$ cat config.mk
export PLATFORM = ihp-sg13g2
export DESIGN_NAME = program_feeder
export DESIGN_NICKNAME = d
export VERILOG_FILES = /design/src/rtl/program_feeder.sv
export SDC_FILE = /design/constraint.sdc
export NUM_CORES = 1
export LEC_CHECK = 0
export BUFFER_PORTS_ARGS = -buffer_cell sg13g2_buf_2
export CAP_MARGIN = 20
export CORE_MARGIN = 20
export CORE_UTILIZATION = 44
export DETAILED_ROUTE_END_ITERATION = 8
export HOLD_SLACK_MARGIN = 0.03
export SLEW_MARGIN = 30
export SYNTH_ARGS = -nofsm -noshare
export SYNTH_HDL_FRONTEND = slang
export SYNTH_SLANG_ARGS = --single-unit
export TNS_END_PERCENT = 30
$ cat constraint.sdc
create_clock -name clock -period 2.9 [get_ports clock]
set_clock_uncertainty 0.15 [all_clocks]
set_input_delay 0.29 -clock clock [delete_from_list [all_inputs] [get_ports clock]]
set_output_delay 0.29 -clock clock [all_outputs]
set_load 0.02 [all_outputs]
$ cat src/rtl/program_feeder.sv
// Host-side feeder for the 8-bit common-bus CPU: loads a small program RAM, serves
// instructions at the CPU's PC and emits a trace record for each PC change.
module program_feeder #(
    parameter int DEPTH      = 64,
    parameter int MAX_CYCLES = 1024
) (
    input  logic        clock,
    input  logic        reset,
    input  logic        load_valid,
    input  logic [13:0] load_data,
    input  logic        load_last,
    output logic        load_ready,
    input  logic        run_start,
    output logic [13:0] cpu_instruction,
    output logic        cpu_out_sel,
    input  logic [7:0]  cpu_value,
    output logic        trace_valid,
    output logic [7:0]  trace_pc,
    output logic [7:0]  trace_reg,
    output logic        busy,
    output logic        done,
    output logic        timeout
);

    localparam int AW = (DEPTH > 1) ? $clog2(DEPTH) : 1;
    localparam int LW = $clog2(DEPTH + 1);
    localparam int CW = $clog2(MAX_CYCLES + 1);

    typedef enum logic [2:0] {S_IDLE, S_LOAD, S_RUN_PC, S_RUN_REG, S_DONE} state_t;

    state_t      state_q, state_d;
    logic [LW-1:0] ptr_q, ptr_d, len_q, len_d;
    logic [CW-1:0] cnt_q, cnt_d;
    logic [7:0]  last_pc_q, last_pc_d;
    logic [7:0]  trace_pc_q, trace_pc_d;
    logic [7:0]  trace_reg_q, trace_reg_d;
    logic [13:0] instr_q, instr_d;
    logic        trace_valid_q, trace_valid_d;
    logic        done_q, done_d;
    logic        timeout_q, timeout_d;
    logic        drop_q, drop_d;

    logic          we;
    logic [AW-1:0] waddr;
    logic [13:0]   mem [DEPTH];
    logic [5:0]    idx;
    logic          in_prog;
    logic          budget_out;

    assign idx        = cpu_value[7:2];
    assign in_prog    = (32'(idx) < 32'(len_q));
    assign budget_out = (cnt_q == CW'(MAX_CYCLES - 1));

    always_ff @(posedge clock) begin
        if (we) begin
            mem[waddr] <= load_data;
        end
    end

    always_comb begin
        state_d       = state_q;
        ptr_d         = ptr_q;
        len_d         = len_q;
        cnt_d         = cnt_q;
        last_pc_d     = last_pc_q;
        trace_pc_d    = trace_pc_q;
        trace_reg_d   = trace_reg_q;
        instr_d       = 14'd0;
        trace_valid_d = 1'b0;
        done_d        = done_q;
        timeout_d     = timeout_q;
        drop_d        = drop_q;
        we            = 1'b0;
        waddr         = ptr_q[AW-1:0];

        case (state_q)
            S_IDLE, S_DONE: begin
                if (load_valid) begin
                    // After an overflowing load, the rest of that stream is swallowed up to its last word.
                    if (drop_q) begin
                        if (load_last) begin
                            drop_d = 1'b0;
                        end
                    end else begin
                        we        = 1'b1;
                        waddr     = '0;
                        ptr_d     = LW'(1);
                        len_d     = load_last ? LW'(1) : '0;
                        done_d    = 1'b0;
                        timeout_d = 1'b0;
                        state_d   = load_last ? S_IDLE : S_LOAD;
                    end
                end else if (run_start) begin
                    if (len_q == '0) begin
                        done_d  = 1'b1;
                        state_d = S_DONE;
                    end else begin
                        cnt_d     = '0;
                        last_pc_d = 8'd0;
                        state_d   = S_RUN_PC;
                    end
                end
            end
            S_LOAD: begin
                if (load_valid) begin
                    we    = 1'b1;
                    ptr_d = ptr_q + LW'(1);
                    if (load_last || (ptr_q == LW'(DEPTH - 1))) begin
                        len_d   = ptr_q + LW'(1);
                        drop_d  = !load_last;
                        state_d = S_IDLE;
                    end
                end
            end
            S_RUN_PC: begin
                if (budget_out) begin
                    timeout_d = 1'b1;
                    state_d   = S_DONE;
                end else begin
                    cnt_d = cnt_q + CW'(1);
                    if (!in_prog) begin
                        done_d  = 1'b1;
                        state_d = S_DONE;
                    end else begin
                        instr_d = mem[idx[AW-1:0]];
                        if (cpu_value != last_pc_q) begin
                            trace_pc_d = last_pc_q;
                            last_pc_d  = cpu_value;
                            state_d    = S_RUN_REG;
                        end
                    end
                end
            end
            S_RUN_REG: begin
                if (budget_out) begin
                    timeout_d = 1'b1;
                    state_d   = S_DONE;
                end else begin
                    cnt_d         = cnt_q + CW'(1);
                    instr_d       = instr_q;
                    trace_reg_d   = cpu_value;
                    trace_valid_d = 1'b1;
                    state_d       = S_RUN_PC;
                end
            end
            default: state_d = S_IDLE;
        endcase
    end

    always_ff @(posedge clock) begin
        if (reset) begin
            state_q       <= S_IDLE;
            ptr_q         <= '0;
            len_q         <= '0;
            cnt_q         <= '0;
            last_pc_q     <= 8'd0;
            trace_pc_q    <= 8'd0;
            trace_reg_q   <= 8'd0;
            instr_q       <= 14'd0;
            trace_valid_q <= 1'b0;
            done_q        <= 1'b0;
            timeout_q     <= 1'b0;
            drop_q        <= 1'b0;
        end else begin
            state_q       <= state_d;
            ptr_q         <= ptr_d;
            len_q         <= len_d;
            cnt_q         <= cnt_d;
            last_pc_q     <= last_pc_d;
            trace_pc_q    <= trace_pc_d;
            trace_reg_q   <= trace_reg_d;
            instr_q       <= instr_d;
            trace_valid_q <= trace_valid_d;
            done_q        <= done_d;
            timeout_q     <= timeout_d;
            drop_q        <= drop_d;
        end
    end

    assign load_ready      = !reset && (state_q inside {S_IDLE, S_LOAD, S_DONE});
    assign busy            = (state_q inside {S_LOAD, S_RUN_PC, S_RUN_REG});
    assign cpu_out_sel     = (state_q == S_RUN_REG);
    assign cpu_instruction = instr_q;
    assign trace_valid     = trace_valid_q;
    assign trace_pc        = trace_pc_q;
    assign trace_reg       = trace_reg_q;
    assign done            = done_q;
    assign timeout         = timeout_q;

endmodule

### Word level (Yosys, flattened, before mapping)

Memory sizes are Yosys's and may differ from the RTL's.
Index checks and enable logic that the tools add are counted.

| word-level totals | value |
|---|---|
| register bits after elaboration | 70 |
| RAM bits | 896 |
| output and inout bits | 36 |
| word-level logic and storage cells | 131 |
| memories kept | 1 |

| cells by class | value |
|---|---|
| $add $sub $neg | 2 |
| order comparisons | 1 |
| eq/ne operators | 25 |
| muxes and demuxes | 64 |
| bitwise gates (word level) | 2 |
| reductions and logical operators | 24 |

Memories:

| name | words | width | read ports | clocked after Yosys merged registers in | wr ports | RTL line | source |
|---|---|---|---|---|---|---|---|
| mem | 64 | 14 | 1 | 0 | 1 | 45 | `logic [13:0] mem [DEPTH];` |

Operators with widths:

| cell | number |
|---|---|
| 2-to-1 mux 7 bit | 7 |
| 2-to-1 mux 8 bit | 6 |
| 2-to-1 mux 11 bit | 4 |
| 2-to-1 mux 14 bit | 3 |
| 2-to-1 mux 3 bit | 10 |
| one-hot mux 14 bit (2 select lines) | 1 |
| one-hot mux 7 bit (2 select lines) | 2 |
| inequality test 2 bit (second input constant) | 12 |
| one-hot mux 11 bit (2 select lines) | 1 |
| 2-to-1 mux 1 bit | 21 |
| 2-to-1 mux 6 bit | 3 |
| one-hot mux 8 bit (2 select lines) | 1 |
| AND reduction 4 bit | 4 |
| AND reduction 5 bit | 3 |
| one-hot mux 3 bit (4 select lines) | 1 |
| adder 11 x 1 -> 11 bit (second input constant) | 1 |
| == test 11 x 10 -> 1 bit (second input constant) | 1 |
| inequality test 3 bit (second input constant) | 3 |
| inequality test 8 bit | 1 |
| one-hot mux 1 bit (2 select lines) | 4 |
| adder 7 x 1 -> 7 bit (second input constant) | 1 |
| == test 7 x 6 -> 1 bit (second input constant) | 1 |
| logical NOT 7 bit | 1 |
| < comparator 6 x 7 -> 1 bit | 1 |
| 16 further kinds | 25 |

### Depth between registers and ports, before layout

Gate-level depths: netlist (run 1).

| logic depth | value |
|---|---|
| depth in word-level cells | 5 |
| mapped depth | 13 |

### Worst setup path before layout (run 1)

Ideal clock, no wire load.

| timing path | value |
|---|---|
| path type | input -> register |
| start point | input cpu_value[3] |
| end point | register last_pc_q[3] |
| setup time | 0.126 ns |
| arrival time | 1.418 ns |
| slack | 1.207 ns |
| stages | 13 |
| path buffers | 6 |
| path through | buf_8 > inv_8 > buf_16 > o21ai_1 > a22oi_1 > buf_2 > a21o_1 > buf_4 > nand4_1 > buf_8 > buf_16 > or4_1 > a21oi_2 |

| between the ends | value |
|---|---|
| word-level cells in the longest chain between the ends | 4 |

Ends and longest elaborated chain:

| element | RTL line | source |
|---|---|---|
| start: declaration | 16 | `input logic [7:0] cpu_value,` |
| parallel branches: the longest is 4 deep, another holds < comparator 6 x 7 -> 1 bit | -- |  |
| end signal: assignment | 169 | `last_pc_q <= last_pc_d;` |
| end: declaration | 34 | `logic [7:0] last_pc_q, last_pc_d;` |

Parallel ways; which one is timed is not known. The select of a mux whose other input is x is not followed.
A chain may end at the register's enable or synchronous reset.

### Final worst setup path (run 1)

| timing path | value |
|---|---|
| start point | input load_valid |
| end point | memory mem[34][3] |

| between the ends | value |
|---|---|
| word-level cells in the longest chain between the ends | 4 |

Ends and longest elaborated chain:

| element | RTL line | source |
|---|---|---|
| start: declaration | 9 | `input logic load_valid,` |
| 2-to-1 mux 1 bit, on equally long branches | 105, 78 |  |
| one-hot mux 1 bit (2 select lines) | 76 | `case (state_q)` |
| 2-to-1 mux 1 bit | 55 | `if (we) begin` |
| 2-to-1 mux 1 bit (implied by the code) | 56 | `mem[waddr] <= load_data;` |
| end: declaration | 45 |  |

Parallel ways exist; a longest one is shown, timed or not.

==> impl_summary.txt, run 1 <==
----------------------------------------------------
[Clocking]
  Clock network latency to the later pin of the worst-skew pair ... 0.41 ns
  Resized Gates After CTS ... 0
  Clock buffer depth ... 4
  Clock net sink count ... a little under 1000
  Number of H-tree levels ... 5
  Number of buffers inserted during clock tree synthesis ... 170
  Buffer type at the clock tree root ... sg13g2_buf_16
  Number of buffers inserted by hold repair at cts ... 21
  Number of buffers inserted to repair setup after CTS ... 0
  Clock tree from TritonCTS ... built
  Register clock-pin slew on the reported worst setup and hold paths ... roughly 0.020 ns

[Timing]
  Setup TNS ... 0 ns
  Hold violation count in the final report ... 0
  Max-fanout violation count ... 1
  Min Tclk post-route ... between 2 and 3 ns
  Final-report max-slew violation count ... 0
  Number of setup violations in the final report ... 0
  Relative slew margins ... 0.761
  RSZ-0062 raised after global routing ... false
  Worst-Margin Slew ... 0.598 ns
  Maximum clock frequency ... slightly below 0.4 GHz
  Period utilization ... 0.876
  PnR worst setup slack ... ~0.36 ns

[Floorplanning]
  Area of the die ... 229000 um2
  Initial core utilization ... 0.444
  Height of the chip ... ~480 um
  Number of placement rows ... 115
  Top-Level Pins ... 63
  Core region area ... around 190000 um2
  Number of tapcells ... 0
  Die W ... between 400 and 500 um

[Final layout]
  Fraction of final layout cells sized beyond drive strength 1 ... 0.0861
  Top library cells by usage in the layout, fill and taps aside ... sg13g2_dfrbpq_1, sg13g2_tiehi, sg13g2_mux2_1
  Final net count ... 4502
  # fillers ... 9748
  Number of flip-flops under the largest register name ... between 800 and 900
  Most flop-heavy register ... mem
  Layout Cells excl Fill ... approximately 4500
  Number of antenna diodes ... 0
  Growth of design area from synthesis to finish ... 17.0%

[Setup path]
  Start of the worst register-to-register path ... state_q[0]
  Launch point of the worst path ... load_valid
  Critical Path End Type ... flip-flop
  Endpoint required time on the critical path ... a little over 3 ns
  Critical Path End ... mem[34][3]
  WS Path Type ... in2reg
  Data arrival, critical path ... between 2 and 3 ns
  RR Endpoint ... mem[34][3]
  Top fanout value on the critical path ... 7
  Cell count of the worst reg-to-reg path ... 7
  CP startpoint kind ... input pin
  Register-to-register path setup slack ... about 0.43 ns

[Place]
  Number of buffer cells added on primary ports ... 62
  Setup WS pre-CTS ... between 0.3 and 0.4 ns
  Instance count after placement with tap cells included ... roughly 4300
  Final RePlAce weighted congestion ... 0.480
  Detailed Place HPWL ... ~130 mm

[Power and ir drop]
  Worst ir drop on vdd ... 6.49 mV
  Leakage ... approximately 6400 nW
  Pwr/cell area ... 332 nW/um2

[Synth]
  Xor/xnor share of the synthesized area ... 0.00240
  Compound-gate portion of the synthesized area ... 0.0260
  Register area share after synthesis ... 0.560
  Mean instance size in the synthesized netlist ... 26.5 um2
  Total of warnings raised by yosys ... 1
  Top cell type's share of synthesized area ... 0.560
  Seq cells post-synth ... 966
  Main combinational cell family by area after synthesis ... multiplexers
  Mux cell area share after synthesis ... 0.305
  Gate count of the mapped netlist ... between 3000 and 4000
  Synthesized area ... around 85000 um2
  Simple-gate area share of the yosys netlist ... 0.0425
  Number of distinct library cells after synthesis ... 40
  Cell type with the largest total area after synthesis ... sg13g2_dfrbpq_1
  Leading post-synthesis cells by cell area ... sg13g2_dfrbpq_1, sg13g2_mux2_1, sg13g2_mux4_1, sg13g2_buf_8, sg13g2_buf_4

[Route]
  Total iterations of the first detailed-routing run ... 5
  DRT antenna net count ... 0
  Detail-routed via count per cell ... between 6 and 7
  Initial detailed-routing violation count ... approximately 1400
  Routed Wire Length ... about 170 mm
  Average wire length per cell after detail routing ... slightly below 40 um
  Vias ... ~28000
  Number of DRC violations after detailed routing ... 0

[Run]
  Max Cap Violations ... 0

[Status]
  Failing checks ... fanout limit
  Result of the run ... finished, violations left

[Global route]
  Wire length of the first global-routing pass ... between 200 and 250 mm
  Pin count of the biggest net entering global routing ... 17
  Via count of the first global-routing pass ... about 30000
  Total GRT Usage ... 0.0973
  Number of antenna violations at the first check in global routing ... 1
  Overflow after GRT ... 0

[Worst hold path]
  Type of the tightest min-delay check ... in2reg

----------------------------------------------------
-- cells by family (layout without fill, tap and decap cells) --
kind of cell              after synthesis  after routing
DFF                                   966            966
muxes                                1168           1168
buffers and inverters                 413            740
AOI/OAI and AO/OA                     219            219
xor gates and xnor gates               14             14
and+or+nand+nor                       408            408
other                                   1            966
-- cell type report --
class | instances | area [um2] | share of cell area
Timing Repair Buffer | 541 | 4700 | 0.0475
Sequential cell | 966 | 47300 | 0.478
Clock inverter | 1 | 7.26 | 0.0000733
Multi-Input combinational cell | 1809 | 31700 | 0.321
Inverter | 21 | 149 | 0.00150
Tie cell | 966 | 7010 | 0.0709
Clock buffer | 177 | 8030 | 0.0811
-- synthesized netlist by cell type, drive strengths merged --
master	count
dfrbpq	966
mux2	940
buf	392
mux4	228
nor2	115
a21oi	86
nand2	75
o21ai	74
nand2b	50
nand3	37
a22oi	32
and2	32
nor3	28
nor2b	24
inv	21
nand4	18
a221oi	16
xnor2	13
a21o	11
nor4	8
or2	7
nand3b	6
or4	6
and3	2
tiehi	1
xor2	1
-- how the worst min path moves through the flow --
stage | slack [ns] | startpoint | depth (start not counted) | endpoint
2_1_floorplan | 0.10 | cnt_q[10] | 2 | cnt_q[10]
3_3_place_gp | 0.11 | cnt_q[10] | 2 | cnt_q[10]
3_5_place_dp | 0.12 | cnt_q[10] | 2 | cnt_q[10]
4_1_cts | 0.04 | cpu_value[2] | 4 | trace_reg[2]
5_1_grt | 0.03 | load_data[6] | 2 | mem[7][6]
6_report | 0.08 | load_data[10] | 2 | mem[36][10]
-- power breakdown --
part / total [W] / internal [W] / switching, W
registers: 0.0183 / 0.0183 / 0.0000633
clock network: 0.0132 / 0.00888 / 0.00427
logic: 0.00133 / 0.000600 / 0.000733
total: 0.0328 / 0.0278 / 0.00507
-- critical path, cell delays in order --
cell and delay (ns):
sg13g2_dlygate4sd3_1 0.35, sg13g2_buf_2 0.10, sg13g2_nor2b_2 0.17, sg13g2_and2_1 0.21, sg13g2_nand3_1 0.53, sg13g2_buf_2 0.25
sg13g2_nand2b_1 0.37, sg13g2_buf_2 0.24, sg13g2_mux2_1 0.15
-- layer usage --
| metal | track usage | vias up | wire (um) |
|---|---|---|---|
| Metal4 | 0.00152 | 13 | 4900 |
| Metal3 | 0.168 | 503 | 82700 |
| Metal2 | 0.225 | 12900 | 86900 |
| Metal1 | - | 14100 | - |
| Metal5 | 0 | - | 115 |
-- stage by stage --
step | total power [W] | util | instance area [um2] | hold WS [ns]
4_1_cts | 0.0329 | 0.520 | 98900 | 0.0409
3_5_place_dp | 0.0198 | 0.476 | 90600 | 0.125
2_1_floorplan | 0.0195 | - | 91500 | 0.101
6_report | 0.0328 | 0.520 | 98900 | 0.0769
5_1_grt | 0.0335 | 0.520 | 98900 | 0.0310
3_3_place_gp | 0.0198 | 0.476 | 90600 | 0.113
Power figures use the tool's default switching activity.
==> run 2: changes to the inputs <==
- SETUP_SLACK_MARGIN: not set -> 0.5
==> run 2 against run 1 <==
The run still ends with fanout limit unresolved. Critical endpoint is now cpu_instruction[8]. Sequential share of layout area about the same. Via count up 0.18%. Highest routed layer unchanged. Combinational power about the same. Largest power group unchanged. Register-to-register slack better by 0.17 ns.
==> impl_summary.txt, run 2 (synthesized netlist as in run 1, its figures left out) <==
----------------------------------------------------
[Floorplanning]
  Core region area ... 190000 um2 (unchanged)
  Area of the die ... 229000 um2 (unchanged)
  Number of placement rows ... 115 (unchanged)
  Number of tapcells ... 0 (unchanged)
  Top-Level Pins ... 63 (unchanged)
  Height of the chip ... 478 um (unchanged)
  Die W ... 478 um (unchanged)
  Initial core utilization ... 0.444 (unchanged)

[Route]
  Average wire length per cell after detail routing ... 39.0 um (about the same)
  Number of DRC violations after detailed routing ... 0 (unchanged)
  Routed Wire Length ... 175 mm (about the same)
  Detail-routed via count per cell ... 6.15 (+0.13%)
  Total iterations of the first detailed-routing run ... 4 (-1)
  Vias ... 27600 (+0.18%)
  Initial detailed-routing violation count ... 1465 (+8.0%)
  DRT antenna net count ... 0 (unchanged)

[Place]
  Instance count after placement with tap cells included ... 4282 (unchanged)
  Setup WS pre-CTS ... 0.318 ns (unchanged)
  Final RePlAce weighted congestion ... 0.480 (unchanged)
  Number of buffer cells added on primary ports ... 62 (unchanged)
  Post-place instance area ... 90600 um2 (unchanged)
  Detailed Place HPWL ... 132 mm (unchanged)

[Global route]
  Via count of the first global-routing pass ... 29600 (+0.017%)
  Overflow after GRT ... 0 (unchanged)
  Pin count of the biggest net entering global routing ... 17 (unchanged)
  Total GRT Usage ... 0.0973 (about the same)
  Wire length of the first global-routing pass ... 250 mm (about the same)
  Number of antenna violations at the first check in global routing ... 1 (unchanged)

[Setup path]
  CP startpoint kind ... input pin
  WS Path Type ... in2reg
  Master of the slowest instance on the critical path ... sg13g2_dlygate4sd3_1
  Critical Path End Type ... flip-flop
  Cell family contributing the most delay on the critical path ... buffers and inverters
  Endpoint required time on the critical path ... 3.04 ns (about the same)
  Top fanout value on the critical path ... 8 (+1)
  Worst path bufs/invs ... 5 (+1)
  Start of the worst register-to-register path ... state_q[0]
  Worst path cell trace ... dlygate4sd3_1 > buf_2 > buf_8 > buf_4 > buf_2 > mux4_1 > and2_1 > a21oi_1 > o21ai_1 > a221oi_1 > a221oi_1 > a21o_1
  Launch point of the worst path ... cpu_value[4]
  Largest stage delay on the critical path ... 0.35 ns (-0.18 ns)
  Data arrival, critical path ... 2.52 ns (-0.16 ns)

[Clocking]
  Buffer type at the clock tree root ... sg13g2_buf_16
  Clock tree from TritonCTS ... built
  Clock buffer depth ... 4 (unchanged)
  Clock network latency to the later pin of the worst-skew pair ... 0.41 ns (about the same)
  Register clock-pin slew on the reported worst setup and hold paths ... 0.02 ns (about the same)
  Clock net sink count ... 966 (unchanged)
  Number of buffers inserted during clock tree synthesis ... 170 (unchanged)
  Number of H-tree levels ... 5 (unchanged)

[Final layout]
  Post-Layout Inst Area ... 99000 um2 (about the same)
  Final net count ... 4504 (+0.044%)
  Number of antenna diodes ... 0 (unchanged)
  Fraction of final layout cells sized beyond drive strength 1 ... 0.0868 (+0.000631)
  Most flop-heavy register ... mem
  Top library cells by usage in the layout, fill and taps aside ... sg13g2_dfrbpq_1, sg13g2_tiehi, sg13g2_mux2_1
  Growth of design area from synthesis to finish ... 17.1% (about the same)
  # fillers ... 9746 (-0.021%)
  Layout Cells excl Fill ... 4483 (+0.045%)
  Number of flip-flops under the largest register name ... 896 (unchanged)

[Run]
  Max Cap Violations ... 0 (unchanged)

[Timing]
  RSZ-0062 raised after global routing ... true
  Final-report max-slew violation count ... 0 (unchanged)
  Max-fanout violation count ... 1 (unchanged)
  Relative slew margins ... 0.795 (+0.0337)
  Final hold slack ... 0.0826 ns (+0.00562 ns)
  Setup TNS ... 0 ns (unchanged)
  Maximum clock frequency ... 0.422 GHz (+7.1%)
  Worst-Margin Slew ... 0.514 ns (-0.0845 ns)
  Min Tclk post-route ... 2.37 ns (-0.168 ns)
  Hold violation count in the final report ... 0 (unchanged)
  Period utilization ... 0.818 (-0.0579)
  Number of setup violations in the final report ... 0 (unchanged)
  PnR worst setup slack ... 0.528 ns (+0.168 ns)

[Worst hold path]
  Type of the tightest min-delay check ... in2reg
  Critical hold path startpoint ... load_data[10]

[Power and ir drop]
  Worst ir drop on vdd ... 6.49 mV (about the same)
  Leakage ... 6400 nW (about the same)
  Pwr/cell area ... 332 nW/um2 (about the same)

[Status]
  Result of the run ... finished, violations left
  Failing checks ... fanout limit

----------------------------------------------------
## run 2: changes by cell type in the layout (fill, tap and decap cells not counted), sizes merged
| cell | previous run | this run |
|---|---|---|
| buf | 697 | 699 |
## run 2: cell type report
type | instances | area, um2 | area share
clock buffer | 177 | 8030 | 0.0811
sequential | 966 | 47300 | 0.478
tie | 966 | 7010 | 0.0708
clock inverter | 1 | 7.26 | 0.0000733
multi-input combinational | 1809 | 31700 | 0.321
timing repair buffer | 543 | 4720 | 0.0477
inverter | 21 | 149 | 0.00150
## run 2: worst reg2reg max path, stage by stage (launching register included)
cell	delay, ns
sg13g2_dfrbpq_1	0.24
sg13g2_nor2b_2	0.20
sg13g2_nand2_2	0.16
sg13g2_nor2_2	0.16
sg13g2_and2_1	0.39
sg13g2_nand2_1	0.39
sg13g2_buf_1	0.29
sg13g2_mux2_1	0.20
## run 2: per-stage QoR
step / total power [W] / utilization
2_1_floorplan: 0.0195 / -
3_3_place_gp: 0.0198 / 0.476
3_5_place_dp: 0.0198 / 0.476
4_1_cts: 0.0329 / 0.520
5_1_grt: 0.0335 / 0.520
6_report: 0.0328 / 0.520
## run 2: worst paths after layout
check                  endpoint  slack, ns  cells after the start
min                 mem[36][10]       0.08                      2
min reg2reg           cnt_q[10]       0.13                      2
max reg2reg          mem[12][0]       0.60                      7
max          cpu_instruction[8]       0.53                     12
## run 2: power by group
| part | switching [W] | internal, W | total [W] |
|---|---|---|---|
| Sequential | 0.0000629 | 0.0183 | 0.0183 |
| Combinational | 0.000734 | 0.000600 | 0.00133 |
| Clock | 0.00427 | 0.00888 | 0.0132 |
## run 2: what timing repair did
action | in CTS | in global routing
pin swaps | 1 | 0
hold buffers | 21 | 0
gates resized for setup | 0 | 1
setup endpoints to repair | 63 | 24
setup buffers | 2 | 0
endpoints found under the hold margin | 42 | 0
## run 2: layer usage
layer   routed length (um)  GRT usage  part of all wire  vias to the layer above
Metal1                   -          -                 -                    14200
Metal2               87200      0.225              0.50                    12900
Metal3               82800      0.168              0.47                      472
Metal4                4530    0.00123             0.026                        8
Metal5                  97          0           0.00056                        -
==> run 3: changes to the inputs <==
- clock period: 2.9 -> 2.2 ns (I/O delays scaled with it)
==> run 3 against run 2 <==
The flow still finishes with violations (fanout limit). Clock-buffer cell count did not move. Non-clock buffer count rose by 154. Worst hold slack improved by 0.047 ns. Combinational power rose by 44%. Sequential power rose by 32%. First-iteration DRC count fell by 2.7%. Global-route usage rose by 0.26 points. Sequential share of layout area fell by 1.5 points.
==> impl_summary.txt, run 3 (synthesized netlist as in run 1, its figures left out) <==
----------------------------------------------------
[Power and ir drop]
  Clock network fraction of design power ... 0.400 (about the same)
  Cell-internal power ... 0.0367 W (+32%)
  Combinational share of power ... 0.044 (+0.003)
  Total power draw ... 0.0435 W (+32%)
  Leakage ... 6260 nW (-2.1%)
  Sequential Power Share ... 0.557 (-0.002)
  Switching part of the total power ... 0.155 (+0.00112)
  Worst ir drop on vdd ... 7.20 mV (+11%)
  Pwr/cell area ... 426 nW/um2 (+28%)
  Sw Pwr ... 0.00675 W (+33%)

[Clocking]
  Number of buffers inserted during clock tree synthesis ... 170 (unchanged)
  Register clock-pin slew on the reported worst setup and hold paths ... 0.03 ns (about the same)
  Buffer type at the clock tree root ... sg13g2_buf_16
  Clock network latency to the later pin of the worst-skew pair ... 0.42 ns (about the same)
  Number of H-tree levels ... 5 (unchanged)
  Clock buffer depth ... 4 (unchanged)
  Clock net sink count ... 966 (unchanged)
  Clock tree from TritonCTS ... built

[Floorplanning]
  Die W ... 478 um (unchanged)
  Number of tapcells ... 0 (unchanged)
  Height of the chip ... 478 um (unchanged)
  Number of placement rows ... 115 (unchanged)
  Core region area ... 190000 um2 (unchanged)
  Area of the die ... 229000 um2 (unchanged)
  Top-Level Pins ... 63 (unchanged)
  Initial core utilization ... 0.444 (unchanged)

[Final layout]
  Number of antenna diodes ... 0 (unchanged)
  Leading cell type in the layout, fill and taps excluded ... sg13g2_tiehi
  Top library cells by usage in the layout, fill and taps aside ... sg13g2_tiehi, sg13g2_dfrbpq_1, sg13g2_mux2_1
  Final net count ... 4658 (+3.4%)
  Number of flip-flops under the largest register name ... 896 (unchanged)
  Fraction of final layout cells sized beyond drive strength 1 ... 0.128 (+0.0409)
  Storage element area ... 47300 um2 (about the same)
  Most flop-heavy register ... mem
  Growth of design area from synthesis to finish ... 20.8%
  Area taken by multi-input logic gates ... 31800 um2 (+0.29%)
  # fillers ... 9633 (-1.2%)

[Setup path]
  WS Path Type ... in2reg
  Master of the slowest instance on the critical path ... sg13g2_mux4_1
  Cell repeated most along the worst path ... sg13g2_buf_8
  Top fanout value on the critical path ... 8 (unchanged)
  Worst path cell trace ... buf_4 > buf_8 > buf_1 > buf_8 > buf_8 > mux4_1 > mux4_1 > o21ai_1 > nor3_1 > a21o_1
  Worst path bufs/invs ... 5 (unchanged)
  CP startpoint kind ... input pin
  Largest stage delay on the critical path ... 0.28 ns (-0.07 ns)
  Critical Path End Type ... flip-flop
  Cell family contributing the most delay on the critical path ... buffers and inverters
  Data arrival, critical path ... 1.90 ns (-0.62 ns)
  Endpoint required time on the critical path ... 2.34 ns (-0.70 ns)

[Timing]
  Maximum clock frequency ... 0.568 GHz
  Period utilization ... 0.800
  Hold violation count in the final report ... 0 (unchanged)
  Relative slew margins ... 0.864 (+0.0695)
  Number of setup violations in the final report ... 0 (unchanged)
  Final-report max-slew violation count ... 0 (unchanged)
  Setup TNS ... 0 ns (unchanged)
  RSZ-0062 raised after global routing ... true
  Worst-Margin Slew ... 0.340 ns (-0.174 ns)
  Min Tclk post-route ... 1.76 ns
  Max-fanout violation count ... 1 (unchanged)

[Global route]
  GR Metal2 Demand/Resource ... 0.228 (+0.00264)
  Metal3 usage in global routing ... 0.172 (+0.00469)
  Peak-usage layer in the global routing report ... Metal2
  Number of antenna violations at the first check in global routing ... 3 (+2)
  Via count of the first global-routing pass ... 30400 (+3.0%)
  Overflow after GRT ... 0 (unchanged)
  Global Route Metal4 Usage ... 0.00362 (+0.00239)
  Total GRT Usage ... 0.0999 (+0.00263)
  Wire length of the first global-routing pass ... 256 mm (+2.7%)
  Pin count of the biggest net entering global routing ... 17 (unchanged)

[Route]
  Total iterations of the first detailed-routing run ... 5 (+1)
  Number of DRC violations after detailed routing ... 0 (unchanged)
  Routed Wire Length ... 179 mm (+2.5%)
  DRT antenna net count ... 0 (unchanged)
  Vias ... 28200 (+2.1%)
  Initial detailed-routing violation count ... 1425 (-2.7%)
  Average wire length per cell after detail routing ... 38.6 um (-0.88%)
  Detail-routed via count per cell ... 6.07 (-1.3%)

[Place]
  Final RePlAce weighted congestion ... 0.497 (+3.4%)
  Number of buffer cells added on primary ports ... 62 (unchanged)
  Detailed Place HPWL ... 134 mm (+1.5%)

[Status]
  Result of the run ... finished, violations left
  Failing checks ... fanout limit

[Worst hold path]
  Type of the tightest min-delay check ... reg2reg

[Run]
  Max Cap Violations ... 0 (unchanged)

----------------------------------------------------
run 3: through the flow:
step / instances / hold WS [ns] / setup slack, ns / utilization / cell area [um2]
after CTS: 4620 / 0.0384 / 0.445 / 0.534 / 102000
after floorplan: 4154 / 0.101 / 0.577 / - / 91500
after global routing: 4637 / 0.115 / 0.372 / 0.537 / 102000
after global placement: 4367 / 0.115 / -0.0998 / 0.485 / 92300
final: 4637 / 0.130 / 0.440 / 0.537 / 102000
after detailed placement: 4367 / 0.123 / -0.111 / 0.485 / 92300
run 3: final timing paths:
path                startpoint                 end  slack [ns]  cells past startpoint
setup / recovery  cpu_value[4]  cpu_instruction[3]        0.44                     10
hold reg to reg      cnt_q[10]           cnt_q[10]        0.13                      2
hold / removal       cnt_q[10]           cnt_q[10]        0.13                      2
setup reg to reg    state_q[0]         mem[28][10]        0.45                      9
run 3: cell type report:
type	instances	area share
inverters	21	0.00146
flip-flops and latches	966	0.464
clock inverters	1	0.0000711
clock buffers	177	0.0786
tie cells	966	0.0687
multi-input cells	1809	0.312
repair buffers	697	0.0760
run 3: repair_timing:
action | 4_1_cts | 5_1_grt
endpoints found under the setup margin | 839 | 566
setup buffers | 49 | 16
hold buffers | 26 | 1
gates resized for setup | 81 | 57
pin swaps | 20 | 7
hold endpoints to repair | 75 | 2
run 3: metal layers:
| metal | share of wire | routed length (um) | vias up |
|---|---|---|---|
| Metal5 | 0.0013 | 233 | - |
| Metal4 | 0.027 | 4760 | 9 |
| Metal3 | 0.47 | 84900 | 487 |
| Metal2 | 0.50 | 89100 | 13200 |
| Metal1 | - | - | 14500 |
run 3: power by group through the flow:
stage | combinational [W] | clock [W] | sequential, W
after floorplan | 0.00133 | 0 | 0.0243
after global placement | 0.00177 | 0 | 0.0244
after detailed placement | 0.00178 | 0 | 0.0244
after CTS | 0.00186 | 0.0174 | 0.0242
after global routing | 0.00205 | 0.0181 | 0.0242
final | 0.00191 | 0.0174 | 0.0242
run 3: worst min-delay path, cell delays in order (launching register included):
cell,delay (ns)
sg13g2_dfrbpq_1,0.18
sg13g2_inv_1,0.03
sg13g2_nor3_1,0.04
